The PDK used here is IHP SG13G2 with a modified .lib file: the timing, capacitance and power values were changed, while the .lef, .gds and wire RC files are unchanged. All results below are for the modified .lib, and differ from what the original PDK gives.

[src/rtl/riscv_pkg.sv]
// riscv_pkg: shared RV32I pipeline constants and the IF/ID bundle type
package riscv_pkg;

    localparam int          XLEN         = 32;
    localparam logic [31:0] RESET_PC_DEF = 32'h0000_0000;
    localparam logic [31:0] NOP_INSTR    = 32'h0000_0013;

    typedef struct packed {
        logic            valid;
        logic [XLEN-1:0] pc;
        logic [XLEN-1:0] pc_plus4;
        logic [31:0]     instr;
    } if_id_t;

    localparam if_id_t IF_ID_BUBBLE = '{valid: 1'b0, pc: '0, pc_plus4: '0, instr: NOP_INSTR};

endpackage

[src/rtl/if_id_reg.sv]
// if_id_reg: IF/ID pipeline register with flush (bubble) and stall (hold)
module if_id_reg
    import riscv_pkg::*;
(
    input  logic   clk,
    input  logic   reset,
    input  logic   stall_i,
    input  logic   flush_i,
    input  if_id_t d_i,
    output if_id_t q_o
);

    if_id_t q_q;

    // flush outranks stall so a taken branch always squashes the wrong-path fetch
    always_ff @(posedge clk) begin
        if (reset || flush_i) q_q <= IF_ID_BUBBLE;
        else if (!stall_i)    q_q <= d_i;
    end

    assign q_o = q_q;

endmodule

[src/rtl/fetch_stage.sv]
// fetch_stage: PC, next-PC selection and IF/ID register; FETCH_PERF_CNT_EN adds perf counters
module fetch_stage
    import riscv_pkg::*;
#(
    parameter int              XLEN     = riscv_pkg::XLEN,
    parameter logic [XLEN-1:0] RESET_PC = RESET_PC_DEF,
    parameter int              IMEM_AW  = 8
) (
    input  logic               clk,
    input  logic               reset,
    input  logic               stall,
    input  logic               redirect_valid,
    input  logic [XLEN-1:0]    redirect_pc,
    output logic [IMEM_AW-1:0] imem_addr,
    input  logic [31:0]        imem_rdata,
    output logic               if_id_valid,
    output logic [XLEN-1:0]    if_id_pc,
    output logic [XLEN-1:0]    if_id_pc_plus4,
    output logic [31:0]        if_id_instr
`ifdef FETCH_PERF_CNT_EN
    ,
    output logic [31:0]        perf_fetch_cnt,
    output logic [31:0]        perf_stall_cnt,
    output logic [31:0]        perf_flush_cnt
`endif
);

    logic [XLEN-1:0] pc_q, pc_d, pc_plus4;
    if_id_t          fetch_d, if_id_q;

    assign pc_plus4  = pc_q + XLEN'(4);
    assign imem_addr = pc_q[IMEM_AW+1:2];
    assign fetch_d   = '{valid: 1'b1, pc: pc_q, pc_plus4: pc_plus4, instr: imem_rdata};

    // redirect beats stall; redirect targets are forced word-aligned
    always_comb begin
        pc_d = redirect_valid ? {redirect_pc[XLEN-1:2], 2'b00} : stall ? pc_q : pc_plus4;
    end

    // PC register
    always_ff @(posedge clk) begin
        if (reset) pc_q <= RESET_PC;
        else       pc_q <= pc_d;
    end

    if_id_reg u_if_id (
        .clk     (clk),
        .reset   (reset),
        .stall_i (stall),
        .flush_i (redirect_valid),
        .d_i     (fetch_d),
        .q_o     (if_id_q)
    );

    assign if_id_valid    = if_id_q.valid;
    assign if_id_pc       = if_id_q.pc;
    assign if_id_pc_plus4 = if_id_q.pc_plus4;
    assign if_id_instr    = if_id_q.instr;

`ifdef FETCH_PERF_CNT_EN
    logic [31:0] fetch_cnt_q, stall_cnt_q, flush_cnt_q;
    logic        fetch_inc, stall_inc;

    assign fetch_inc = !redirect_valid && !stall;
    assign stall_inc = !redirect_valid && stall;

    // saturating event counters, cleared by reset
    always_ff @(posedge clk) begin
        if (reset) begin
            fetch_cnt_q <= '0;
            stall_cnt_q <= '0;
            flush_cnt_q <= '0;
        end else begin
            if (fetch_inc && ~&fetch_cnt_q)      fetch_cnt_q <= fetch_cnt_q + 32'd1;
            if (stall_inc && ~&stall_cnt_q)      stall_cnt_q <= stall_cnt_q + 32'd1;
            if (redirect_valid && ~&flush_cnt_q) flush_cnt_q <= flush_cnt_q + 32'd1;
        end
    end

    assign perf_fetch_cnt = fetch_cnt_q;
    assign perf_stall_cnt = stall_cnt_q;
    assign perf_flush_cnt = flush_cnt_q;
`endif

endmodule

[config.mk]
export PLATFORM = ihp-sg13g2
export DESIGN_NAME = fetch_stage
export DESIGN_NICKNAME = d
export VERILOG_FILES = /design/src/rtl/riscv_pkg.sv /design/src/rtl/if_id_reg.sv /design/src/rtl/fetch_stage.sv
export SDC_FILE = /design/constraint.sdc
export NUM_CORES = 1
export LEC_CHECK = 0
export ABC_AREA = 0
export BUFFER_PORTS_ARGS = -buffer_cell sg13g2_buf_2
export CAP_MARGIN = 10
export CORE_ASPECT_RATIO = 0.5
export CORE_MARGIN = 35
export CORE_UTILIZATION = 48
export DETAILED_ROUTE_END_ITERATION = 12
export LIB_FILES = /design/modified/sg13g2_stdcell_typ_1p20V_25C.lib
export PLACE_DENSITY = 0.77
export SYNTH_ARGS = -nofsm -noshare
export SYNTH_HDL_FRONTEND = slang
export SYNTH_HIERARCHICAL = 1
export SYNTH_SLANG_ARGS = --single-unit
[constraint.sdc]
create_clock -name clk -period 2.83 [get_ports clk]
set_input_delay 0.283 -clock clk [delete_from_list [all_inputs] [get_ports clk]]
set_output_delay 0.283 -clock clk [all_outputs]
set_load 0.05 [all_outputs]
[ihp-sg13g2_excerpts/config.mk]
# Some lines of ihp-sg13g2/config.mk
# A value set with ?= is a default, which the design's own settings replace.
export DONT_USE_CELLS += \
sg13g2_lgcp_1 \
sg13g2_sighold \
sg13g2_slgcp_1 \
sg13g2_dfrbp_2
export MIN_ROUTING_LAYER    ?= Metal2
export MAX_ROUTING_LAYER    ?= Metal5
[ihp-sg13g2_excerpts/tech.lef]
# Some lines of ihp-sg13g2/lef/sg13g2_tech.lef
LAYER Metal2
  TYPE ROUTING ;
  DIRECTION VERTICAL ;
  PITCH 0.48 ;
  WIDTH 0.20 ;
END Metal2
LAYER Metal3
  TYPE ROUTING ;
  DIRECTION HORIZONTAL ;
  PITCH 0.42 ;
  WIDTH 0.20 ;
END Metal3
LAYER Metal4
  TYPE ROUTING ;
  DIRECTION VERTICAL ;
  PITCH 0.48 ;
  WIDTH 0.20 ;
END Metal4
LAYER Metal5
  TYPE ROUTING ;
  DIRECTION HORIZONTAL ;
  PITCH 0.42 ;
  WIDTH 0.20 ;
END Metal5
# Some lines of ihp-sg13g2/lef/sg13g2_stdcell.lef
SITE CoreSite
  CLASS CORE ;
  SIZE 0.48 BY 3.78 ;
END CoreSite
[ihp-sg13g2_excerpts/setRC.tcl]
# Some lines of ihp-sg13g2/setRC.tcl
# Resistance in kohm and capacitance in pF, per um of wire. Final timing uses extracted values instead.
set_layer_rc -layer Metal2 -resistance 2.53519E-03 -capacitance 1.69121E-04
set_layer_rc -layer Metal3 -resistance 1.54329E-03 -capacitance 1.82832E-04
set_layer_rc -layer Metal4 -resistance 6.31424E-04 -capacitance 1.66454E-04
set_layer_rc -layer Metal5 -resistance 6.84051E-04 -capacitance 8.57431E-05
set_wire_rc -signal -resistance 2.07259E-03 -capacitance 1.73072E-04
set_wire_rc -clock -resistance 2.48603E-03 -capacitance 1.44812E-04
[ihp-sg13g2_excerpts/modified/cells.lib]
/* modified .lib: these are not the original PDK's values */
/* Excerpt of the modified library that the flow read. It holds, for a selection of cell families,
   the type with the most total area after synthesis. It also covers part of the worst setup path
   after synthesis. Some of that path's arcs have their delay table, with only the index points near
   the path's slews and loads. The other tables are samples, cut to their first index points. Other
   cells, attributes and tables are omitted. */
/* /design/modified/sg13g2_stdcell_typ_1p20V_25C.lib (modified) */
library (sg13g2_stdcell_typ_1p20V_25C) {
  delay_model : table_lookup;
  capacitive_load_unit (1,pf);
  leakage_power_unit : "1pW";
  time_unit : "1ns";
  voltage_unit : "1V";
  nom_voltage : 1.2;
  power_lut_template (POWER_7x7ds1) {
    variable_1 : input_transition_time;
    variable_2 : total_output_net_capacitance;
  }
  lu_table_template (TIMING_DELAY_7x7ds1) {
    variable_1 : input_net_transition;
    variable_2 : total_output_net_capacitance;
  }
  power_lut_template (passive_POWER_7x1ds1) {
    variable_1 : input_transition_time;
  }
  cell (sg13g2_a21oi_2) {
    area : 14.5152;
    cell_leakage_power : 288.472;
    pin (Y) {
      direction : "output";
      function : "!((A1*A2)+B1)";
      timing () {
        related_pin : "A2";
        timing_sense : negative_unate;
        timing_type : combinational;
        cell_rise (TIMING_DELAY_7x7ds1) {
          index_1 ("0.0966, 0.174, 0.3294");
          index_2 ("0.001, 0.0468");
          values ( \
            "0.159454, 0.444278", \
            "0.191906, 0.500783", \
            "0.233537, 0.600596" \
          );
        }
      }
      internal_power () {
        related_pin : "B1";
        rise_power (POWER_7x7ds1) {
          index_1 ("0.0186, 0.0966, 0.174");
          index_2 ("0.001, 0.0468");
          values ( \
            "0.0041856, 0.00514852", \
            "0.00417266, 0.00473202", \
            "0.00461454, 0.00450129" \
          );
        }
      }
    }
    pin (A1) {
      direction : "input";
      capacitance : 0.00645247;
    }
    pin (A2) {
      direction : "input";
      capacitance : 0.00674911;
    }
    pin (B1) {
      direction : "input";
      capacitance : 0.00626052;
    }
  }
  cell (sg13g2_and4_1) {
    area : 14.5152;
    cell_leakage_power : 141.275;
    pin (X) {
      direction : "output";
      function : "(A*B*C*D)";
      timing () {
        related_pin : "C";
        timing_sense : positive_unate;
        timing_type : combinational;
        cell_rise (TIMING_DELAY_7x7ds1) {
          index_1 ("0.174, 0.3294, 0.6408");
          index_2 ("0.001, 0.0234");
          values ( \
            "0.306176, 0.445851", \
            "0.362226, 0.507113", \
            "0.445825, 0.59979" \
          );
        }
      }
    }
    pin (A) {
      direction : "input";
      capacitance : 0.0020143;
    }
    pin (B) {
      direction : "input";
      capacitance : 0.00212142;
    }
    pin (C) {
      direction : "input";
      capacitance : 0.00211751;
    }
    pin (D) {
      direction : "input";
      capacitance : 0.00212428;
    }
  }
  cell (sg13g2_buf_1) {
    area : 7.2576;
    pin (X) {
      direction : "output";
      function : "A";
      timing () {
        related_pin : "A";
        timing_sense : positive_unate;
        timing_type : combinational;
        cell_rise (TIMING_DELAY_7x7ds1) {
          index_1 ("0.0186, 0.0966");
          index_2 ("0.001, 0.0234, 0.039");
          values ( \
            "0.0606351, 0.140684, 0.193847", \
            "0.101229, 0.182058, 0.235307" \
          );
        }
      }
    }
    pin (A) {
      direction : "input";
      capacitance : 0.00255763;
    }
  }
  cell (sg13g2_buf_8) {
    area : 23.5872;
    cell_leakage_power : 914.351;
    pin (X) {
      direction : "output";
      function : "A";
    }
    pin (A) {
      direction : "input";
      capacitance : 0.00967933;
    }
  }
  cell (sg13g2_dfrbpq_1) {
    area : 48.9888;
    cell_leakage_power : 673.881;
    pin (Q) {
      direction : "output";
      function : "IQ";
      timing () {
        related_pin : "CLK";
        timing_sense : non_unate;
        timing_type : rising_edge;
        cell_rise (TIMING_DELAY_7x7ds1) {
          index_1 ("0.0186, 0.0966, 0.174");
          index_2 ("0.0234, 0.039");
          values ( \
            "0.296885, 0.354928", \
            "0.348001, 0.4062", \
            "0.382235, 0.440419" \
          );
        }
      }
    }
    pin (CLK) {
      direction : "input";
      capacitance : 0.00276968;
      internal_power () {
        rise_power (passive_POWER_7x1ds1) {
          index_1 ("0.0186, 0.0966");
          values ( \
            "0.00618621, 0.00596988" \
          );
        }
      }
    }
    pin (D) {
      direction : "input";
      capacitance : 0.00141962;
    }
    pin (RESET_B) {
      direction : "input";
      capacitance : 0.00508666;
    }
    ff (IQ,IQN) {
      clear : "RESET_B'";
      clocked_on : "CLK";
      next_state : "D";
    }
  }
  cell (sg13g2_inv_1) {
    area : 5.4432;
    cell_leakage_power : 73.7137;
    pin (Y) {
      direction : "output";
      function : "!(A)";
      timing () {
        related_pin : "A";
        timing_sense : negative_unate;
        timing_type : combinational;
        cell_rise (TIMING_DELAY_7x7ds1) {
          index_1 ("0.0186, 0.0966, 0.174");
          index_2 ("0.001, 0.0234");
          values ( \
            "0.0226212, 0.0933866", \
            "0.0438167, 0.140117", \
            "0.0544052, 0.177133" \
          );
        }
      }
    }
    pin (A) {
      direction : "input";
      capacitance : 0.0031542;
    }
  }
  cell (sg13g2_nand2_1) {
    area : 7.2576;
    cell_leakage_power : 93.4324;
    pin (Y) {
      direction : "output";
      function : "!(A*B)";
      internal_power () {
        related_pin : "B";
        rise_power (POWER_7x7ds1) {
          index_1 ("0.0186, 0.0966");
          index_2 ("0.001, 0.0234, 0.039");
          values ( \
            "0.00145779, 0.00156805, 0.00154961", \
            "0.00134379, 0.00146632, 0.0014702" \
          );
        }
      }
    }
    pin (A) {
      direction : "input";
      capacitance : 0.0032611;
    }
    pin (B) {
      direction : "input";
      capacitance : 0.00336528;
    }
  }
  cell (sg13g2_nand3_1) {
    area : 9.072;
    pin (Y) {
      direction : "output";
      function : "!(A*B*C)";
      timing () {
        related_pin : "C";
        timing_sense : negative_unate;
        timing_type : combinational;
        cell_fall (TIMING_DELAY_7x7ds1) {
          index_1 ("0.174, 0.3294, 0.6408, 1.263");
          index_2 ("0.001, 0.0234, 0.039");
          values ( \
            "0.187791, 0.470344, 0.648303", \
            "0.231708, 0.555407, 0.743617", \
            "0.289011, 0.696296, 0.906967", \
            "0.3593, 0.913116, 1.16808" \
          );
        }
      }
    }
    pin (A) {
      direction : "input";
      capacitance : 0.00325414;
    }
    pin (B) {
      direction : "input";
      capacitance : 0.00340072;
    }
    pin (C) {
      direction : "input";
      capacitance : 0.00336646;
    }
  }
  cell (sg13g2_nor2_1) {
    area : 7.2576;
    cell_leakage_power : 108.63;
    pin (Y) {
      direction : "output";
      function : "!(A+B)";
    }
    pin (A) {
      direction : "input";
      capacitance : 0.00273661;
    }
    pin (B) {
      direction : "input";
      capacitance : 0.00262715;
    }
  }
  cell (sg13g2_nor4_2) {
    area : 21.7728;
    pin (Y) {
      direction : "output";
      function : "!(A+B+C+D)";
      timing () {
        related_pin : "C";
        timing_sense : negative_unate;
        timing_type : combinational;
        cell_rise (TIMING_DELAY_7x7ds1) {
          index_1 ("0.174, 0.3294");
          index_2 ("0.001, 0.0468");
          values ( \
            "0.197931, 0.629545", \
            "0.2324, 0.703858" \
          );
        }
      }
    }
    pin (A) {
      direction : "input";
      capacitance : 0.00518299;
    }
    pin (B) {
      direction : "input";
      capacitance : 0.00514544;
    }
    pin (C) {
      direction : "input";
      capacitance : 0.00510485;
    }
    pin (D) {
      direction : "input";
      capacitance : 0.00498057;
    }
  }
  cell (sg13g2_o21ai_1) {
    area : 9.072;
    cell_leakage_power : 107.644;
    pin (Y) {
      direction : "output";
      function : "!((A1+A2)*B1)";
      timing () {
        related_pin : "A1";
        timing_sense : negative_unate;
        timing_type : combinational;
        cell_rise (TIMING_DELAY_7x7ds1) {
          index_1 ("0.0186, 0.0966, 0.174");
          index_2 ("0.001, 0.0234, 0.039");
          values ( \
            "0.108952, 0.364512, 0.539504", \
            "0.155418, 0.417332, 0.592785", \
            "0.185631, 0.462537, 0.638632" \
          );
        }
      }
    }
    pin (A1) {
      direction : "input";
      capacitance : 0.00320297;
    }
    pin (A2) {
      direction : "input";
      capacitance : 0.00317357;
    }
    pin (B1) {
      direction : "input";
      capacitance : 0.00304915;
    }
  }
  cell (sg13g2_or3_1) {
    area : 12.7008;
    cell_leakage_power : 108.511;
    pin (X) {
      direction : "output";
      function : "(A+B+C)";
      timing () {
        related_pin : "A";
        timing_sense : positive_unate;
        timing_type : combinational;
        cell_rise (TIMING_DELAY_7x7ds1) {
          index_1 ("0.0186, 0.0966");
          index_2 ("0.001, 0.0234");
          values ( \
            "0.0813411, 0.166568", \
            "0.132857, 0.218581" \
          );
        }
      }
    }
    pin (A) {
      direction : "input";
      capacitance : 0.00306119;
    }
    pin (B) {
      direction : "input";
      capacitance : 0.0029826;
    }
    pin (C) {
      direction : "input";
      capacitance : 0.00283563;
    }
  }
  cell (sg13g2_tiehi) {
    area : 7.2576;
    cell_leakage_power : 42.3883;
    pin (L_HI) {
      direction : "output";
      function : "1";
    }
  }
  cell (sg13g2_xnor2_1) {
    area : 14.5152;
    cell_leakage_power : 220.087;
    pin (Y) {
      direction : "output";
      function : "!(A^B)";
      timing () {
        related_pin : "B";
        timing_sense : non_unate;
        timing_type : combinational;
        cell_rise (TIMING_DELAY_7x7ds1) {
          index_1 ("0.0966, 0.174, 0.3294");
          index_2 ("0.001, 0.0234, 0.039");
          values ( \
            "0.114667, 0.328659, 0.465935", \
            "0.141644, 0.380755, 0.519504", \
            "0.178156, 0.471957, 0.623513" \
          );
        }
      }
    }
    pin (A) {
      direction : "input";
      capacitance : 0.00477852;
    }
    pin (B) {
      direction : "input";
      capacitance : 0.00432506;
    }
  }
}
The following results are with the modified .lib, not the original.
==> Cells and area after synthesis, for the excerpt's cell types <==
{ "synth_cell_usage": {"columns": ["cell", "n", "total_area_um2"], "rows": [
  ["dfrbpq_1", 127, 6221.6],
  ["nand2_1", 138, 1001.5],
  ["a21oi_2", 60, 870.9],
  ["xnor2_1", 31, 450.0],
  ["buf_8", 19, 448.2],
  ["nand3_1", 20, 181.4],
  ["buf_1", 22, 159.7],
  ["o21ai_1", 17, 154.2],
  ["nor2_1", 11, 79.8],
  ["and4_1", 5, 72.6],
  ["nor4_2", 3, 65.3],
  ["inv_1", 9, 49.0],
  ["or3_1", 2, 25.4],
  ["tiehi", 2, 14.5],
  ["other types (18)", 238, 2926.6],
  ["all cells", 704, 12720.8]
]} }

==> Worst setup path after synthesis, arc by arc <==
Ideal clock, no wire load.
{ "synth_path_start": {"kind": "register to register", "launch_clock_arrival_ns": 0.0000} }
{ "synth_path_arcs": {"columns": ["cell", "arc", "edge_in_out", "input_transition_ns", "fanout", "load_cap_pF", "arc_delay_ns", "out_arrival_ns"], "rows": [
  ["dfrbpq_1", "CLK -> Q", "rise -> rise", 0.0000, 8, 0.0308, 0.3123, 0.3123],
  ["and4_1", "C -> X", "rise -> rise", 0.1780, 1, 0.0026, 0.3175, 0.6298],
  ["buf_1", "A -> X", "rise -> rise", 0.0678, 6, 0.0206, 0.1569, 0.7867],
  ["nand4_1", "C -> Y", "rise -> fall", 0.1137, 2, 0.0080, 0.3125, 1.0993],
  ["nor4_2", "C -> Y", "fall -> rise", 0.2825, 9, 0.0321, 0.5340, 1.6332],
  ["nand3_1", "C -> Y", "rise -> fall", 0.5317, 1, 0.0043, 0.3247, 1.9580],
  ["xnor2_1", "B -> Y", "fall -> rise", 0.2075, 1, 0.0064, 0.2106, 2.1685],
  ["nand2b_2", "B -> Y", "rise -> fall", 0.1704, 1, 0.0066, 0.1458, 2.3144],
  ["a21oi_2", "A2 -> Y", "fall -> rise", 0.1084, 1, 0.0014, 0.1670, 2.4813]
]} }
{ "synth_capture": {"arrival_time_ns": 2.4813, "t_required_ns": 2.6479, "slack_ns": 0.1666} }

The following results are with the modified .lib, not the original.
==> impl_metrics.csv <==
group,metric,value,unit
run_status,status,"finished with violations",
run_status,violations,"max-fanout violations",
run,maxCapViolations,0,
cells_and_area,areaGrowthSynthToFinish,28.6,%
synth,synth-seq-area-share,0.489,
die,io_pins,173,
clock_tree,cts_root_buffer,"buf_8",
power_and_ir_drop,p_comb_frac,0.083,
worst_setup_path,critPathKind,"reg -> reg",
clock_tree,clkTransAtPathRegs,30,ps
synth,synth_area_per_cell,18.1,um^2
worst_setup_path,cp_max_fo,8,
sta,finalSetupViolCount,0,
sta,final_max_slew_viol_count,0,
clock_tree,cts_tree,"done",
sta,fin_crit_sh,0.927,
sta,rsz0062_at_grt,"false",
global_routing,antenna_found_initial,0,
clock_tree,clock_latency,480,ps
die,start_util,0.505,
cells_and_area,nets,1155,
die,tap_cells,0,
sta,fin_setup_tns,0,ps
synth,synth.top_cells.by_area,"dfrbpq_1 (49%), nand2_1 (7.9%), a21oi_2 (6.8%), nand2b_2 (6.8%), a21oi_1 (4.7%)",
route,vias_per_cell,5.21,
sta,holdWs,104,ps
synth,syn_inst,704,
cells_and_area,nFillCells,1280,
die,die_w,300,um
synth,synth_seq_cells,127,
synth,synth_top_cell_by_area,"dfrbpq_1",
sta,timing.slew.headroom,0.822,
clock_tree,clock_path_buffers,3,
route,routed_wl,29400,um
sta,max_freq,0.381,GHz
hold_path,hp-class,"in -> reg",
sta,skew,9.63,ps
route,wl_per_cell,27.1,um
worst_setup_path,critPathCaptureType,"register",
global_routing,grt_max_degree,17,
die,die_height,185,um
placement,gp_congestion,0.545,
power_and_ir_drop,p_seq_frac,0.341,
synth,synth.top_cell.area_share,0.489,
synth,synth.distinct_cells,32,
cells_and_area,layout_common_cells,"buf_2 (174), nand2_1 (138), tiehi (128), dfrbpq_1 (127), buf_1 (85)",
power_and_ir_drop,powerDensity,256,nW/um^2
global_routing,grt_pass1_wl,43100,um
synth,yosys_warnings,4,
cells_and_area,antennaDiodeCount,0,
power_and_ir_drop,p_leak,595,nW
die,rows,29,
route,drc,0,
sta,drv_fanout,1,
global_routing,grtUsageTotal,0.0677,
sta,hold_viol_final,0,
synth,syn_area,12700,um^2
die,die_area,55600,um^2
route,ant_nets,0,
power_and_ir_drop,p_int,3.20,mW
sta,tightest_slew,447,ps
cells_and_area,drive_above_1_share,0.320,
power_and_ir_drop,p_sw_frac,0.235,
cells_and_area,layout.cells.most_common,"buf_2",
route,num_vias,5661,
route,drtPass1Iterations,4,
power_and_ir_drop,power_switching,0.983,mW
worst_setup_path,crit_arrival,2900,ps
worst_setup_path,crit_required,3110,ps
clock_tree,cts_htree_levels,5,
die,placeableCoreArea,25200,um^2
global_routing,first_global_vias,5914,
route,drt-initial-drc-count,316,
placement,io_buffers,170,
placement,hpwl,23700,um
sta,period_needed,2620,ps
clock_tree,cts_buffers,49,
power_and_ir_drop,clkPwrFrac,0.576,
worst_setup_path,startpoint_type,"register",
power_and_ir_drop,ir_worst_vdd,2.83,mV
global_routing,grt_overflow,0,
clock_tree,clock_sinks,127,
power_and_ir_drop,finalPower,4.18,mW
[metrics by stage]
stage / utilization / instances / instance area, um^2 / setup WS, ps
6_report: 0.649 / 1086 / 16400 / 206
5_1_grt: 0.649 / 1086 / 16400 / 17.9
4_1_cts: 0.649 / 1084 / 16300 / 37.5
3_5_place_dp: 0.589 / 1034 / 14800 / 94.4
3_3_place_gp: 0.589 / 1034 / 14800 / 179
2_1_floorplan: - / 833 / 13700 / 167
[Yosys cell counts, drive strengths merged]
master,number
nor2,11
tiehi,2
xor2,24
nand2b,101
nand2,138
nor4,10
or2,3
and3,3
dfrbpq,127
nor2b,2
o21ai,17
tielo,1
and2,3
xnor2,31
or3,2
nor3,4
buf,55
inv,9
a21oi,126
nand3,20
nand3b,2
and4,6
nand4,7
[sequential cells by signal, indices dropped and copies added, names as in the netlist]
name and flops:
pc_q 30, u_if_id/q_o 97
[path summary, 6_finish.rpt]
check	depth (start not counted)	slack [ps]	from	end
worst max-delay path	7	210	pc_q[14]$_SDFFE_PP0P_	pc_q[31]$_SDFFE_PP0P_
worst max register to register	7	210	pc_q[14]$_SDFFE_PP0P_	pc_q[31]$_SDFFE_PP0P_
worst min-delay path	2	100	reset	pc_q[3]$_SDFFE_PP0P_
worst min register to register	2	500	u_if_id/q_o[20]$_SDFFE_PP0N_	u_if_id/q_o[20]$_SDFFE_PP0N_
[power by group through the flow]
stage	sequential (mW)	combinational [mW]	clock [mW]
floorplan	1.49	0.213	0
global placement	1.43	0.337	0
detailed placement	1.44	0.342	0
CTS	1.43	0.345	2.43
global route	1.43	0.377	2.52
finish	1.43	0.346	2.41
[layout make-up]
class / count / area (um^2) / area share
Clock buffer: 50 / 1510 / 0.0925
Inverter: 9 / 49.0 / 0.00299
Multi-Input combinational cell: 510 / 5430 / 0.332
Sequential cell: 127 / 6220 / 0.380
Tie cell: 132 / 958 / 0.0585
Timing Repair Buffer: 258 / 2190 / 0.134
[critical path: stages, from the launching register on]
cell and delay [ps]:
dfrbpq_1 240, buf_1 250, nand4_1 450, nor4_2 450, buf_1 280, nand3_1 280, xor2_1 250, a21oi_1 210
[logic make-up (layout without fill, tap and decap cells)]
family	Yosys count	in the layout	synth area share
AOI/OAI and AO/OA	143	143	0.128
xor gates and xnor gates	55	55	0.0628
buffers and inverters	64	317	0.0820
DFF	127	127	0.489
other	3	132	0.00171
and+or+nand+nor	312	312	0.237
[per-layer routing]
layer / up-vias / wire (um) / share of wire / track usage
Metal1: 3064 / - / - / -
Metal2: 2510 / 16900 / 0.57 / 0.174
Metal3: 85 / 12100 / 0.41 / 0.104
Metal4: 2 / 397 / 0.014 / 0.000925
Metal5: - / 2 / 0.000068 / 0
[timing repair]
item,in CTS,in global routing
hold buffers,0,0
setup buffers,0,2
resized for setup,0,0
endpoints found under the setup margin,0,9
Note: power is estimated with default switching activity, not from simulation.
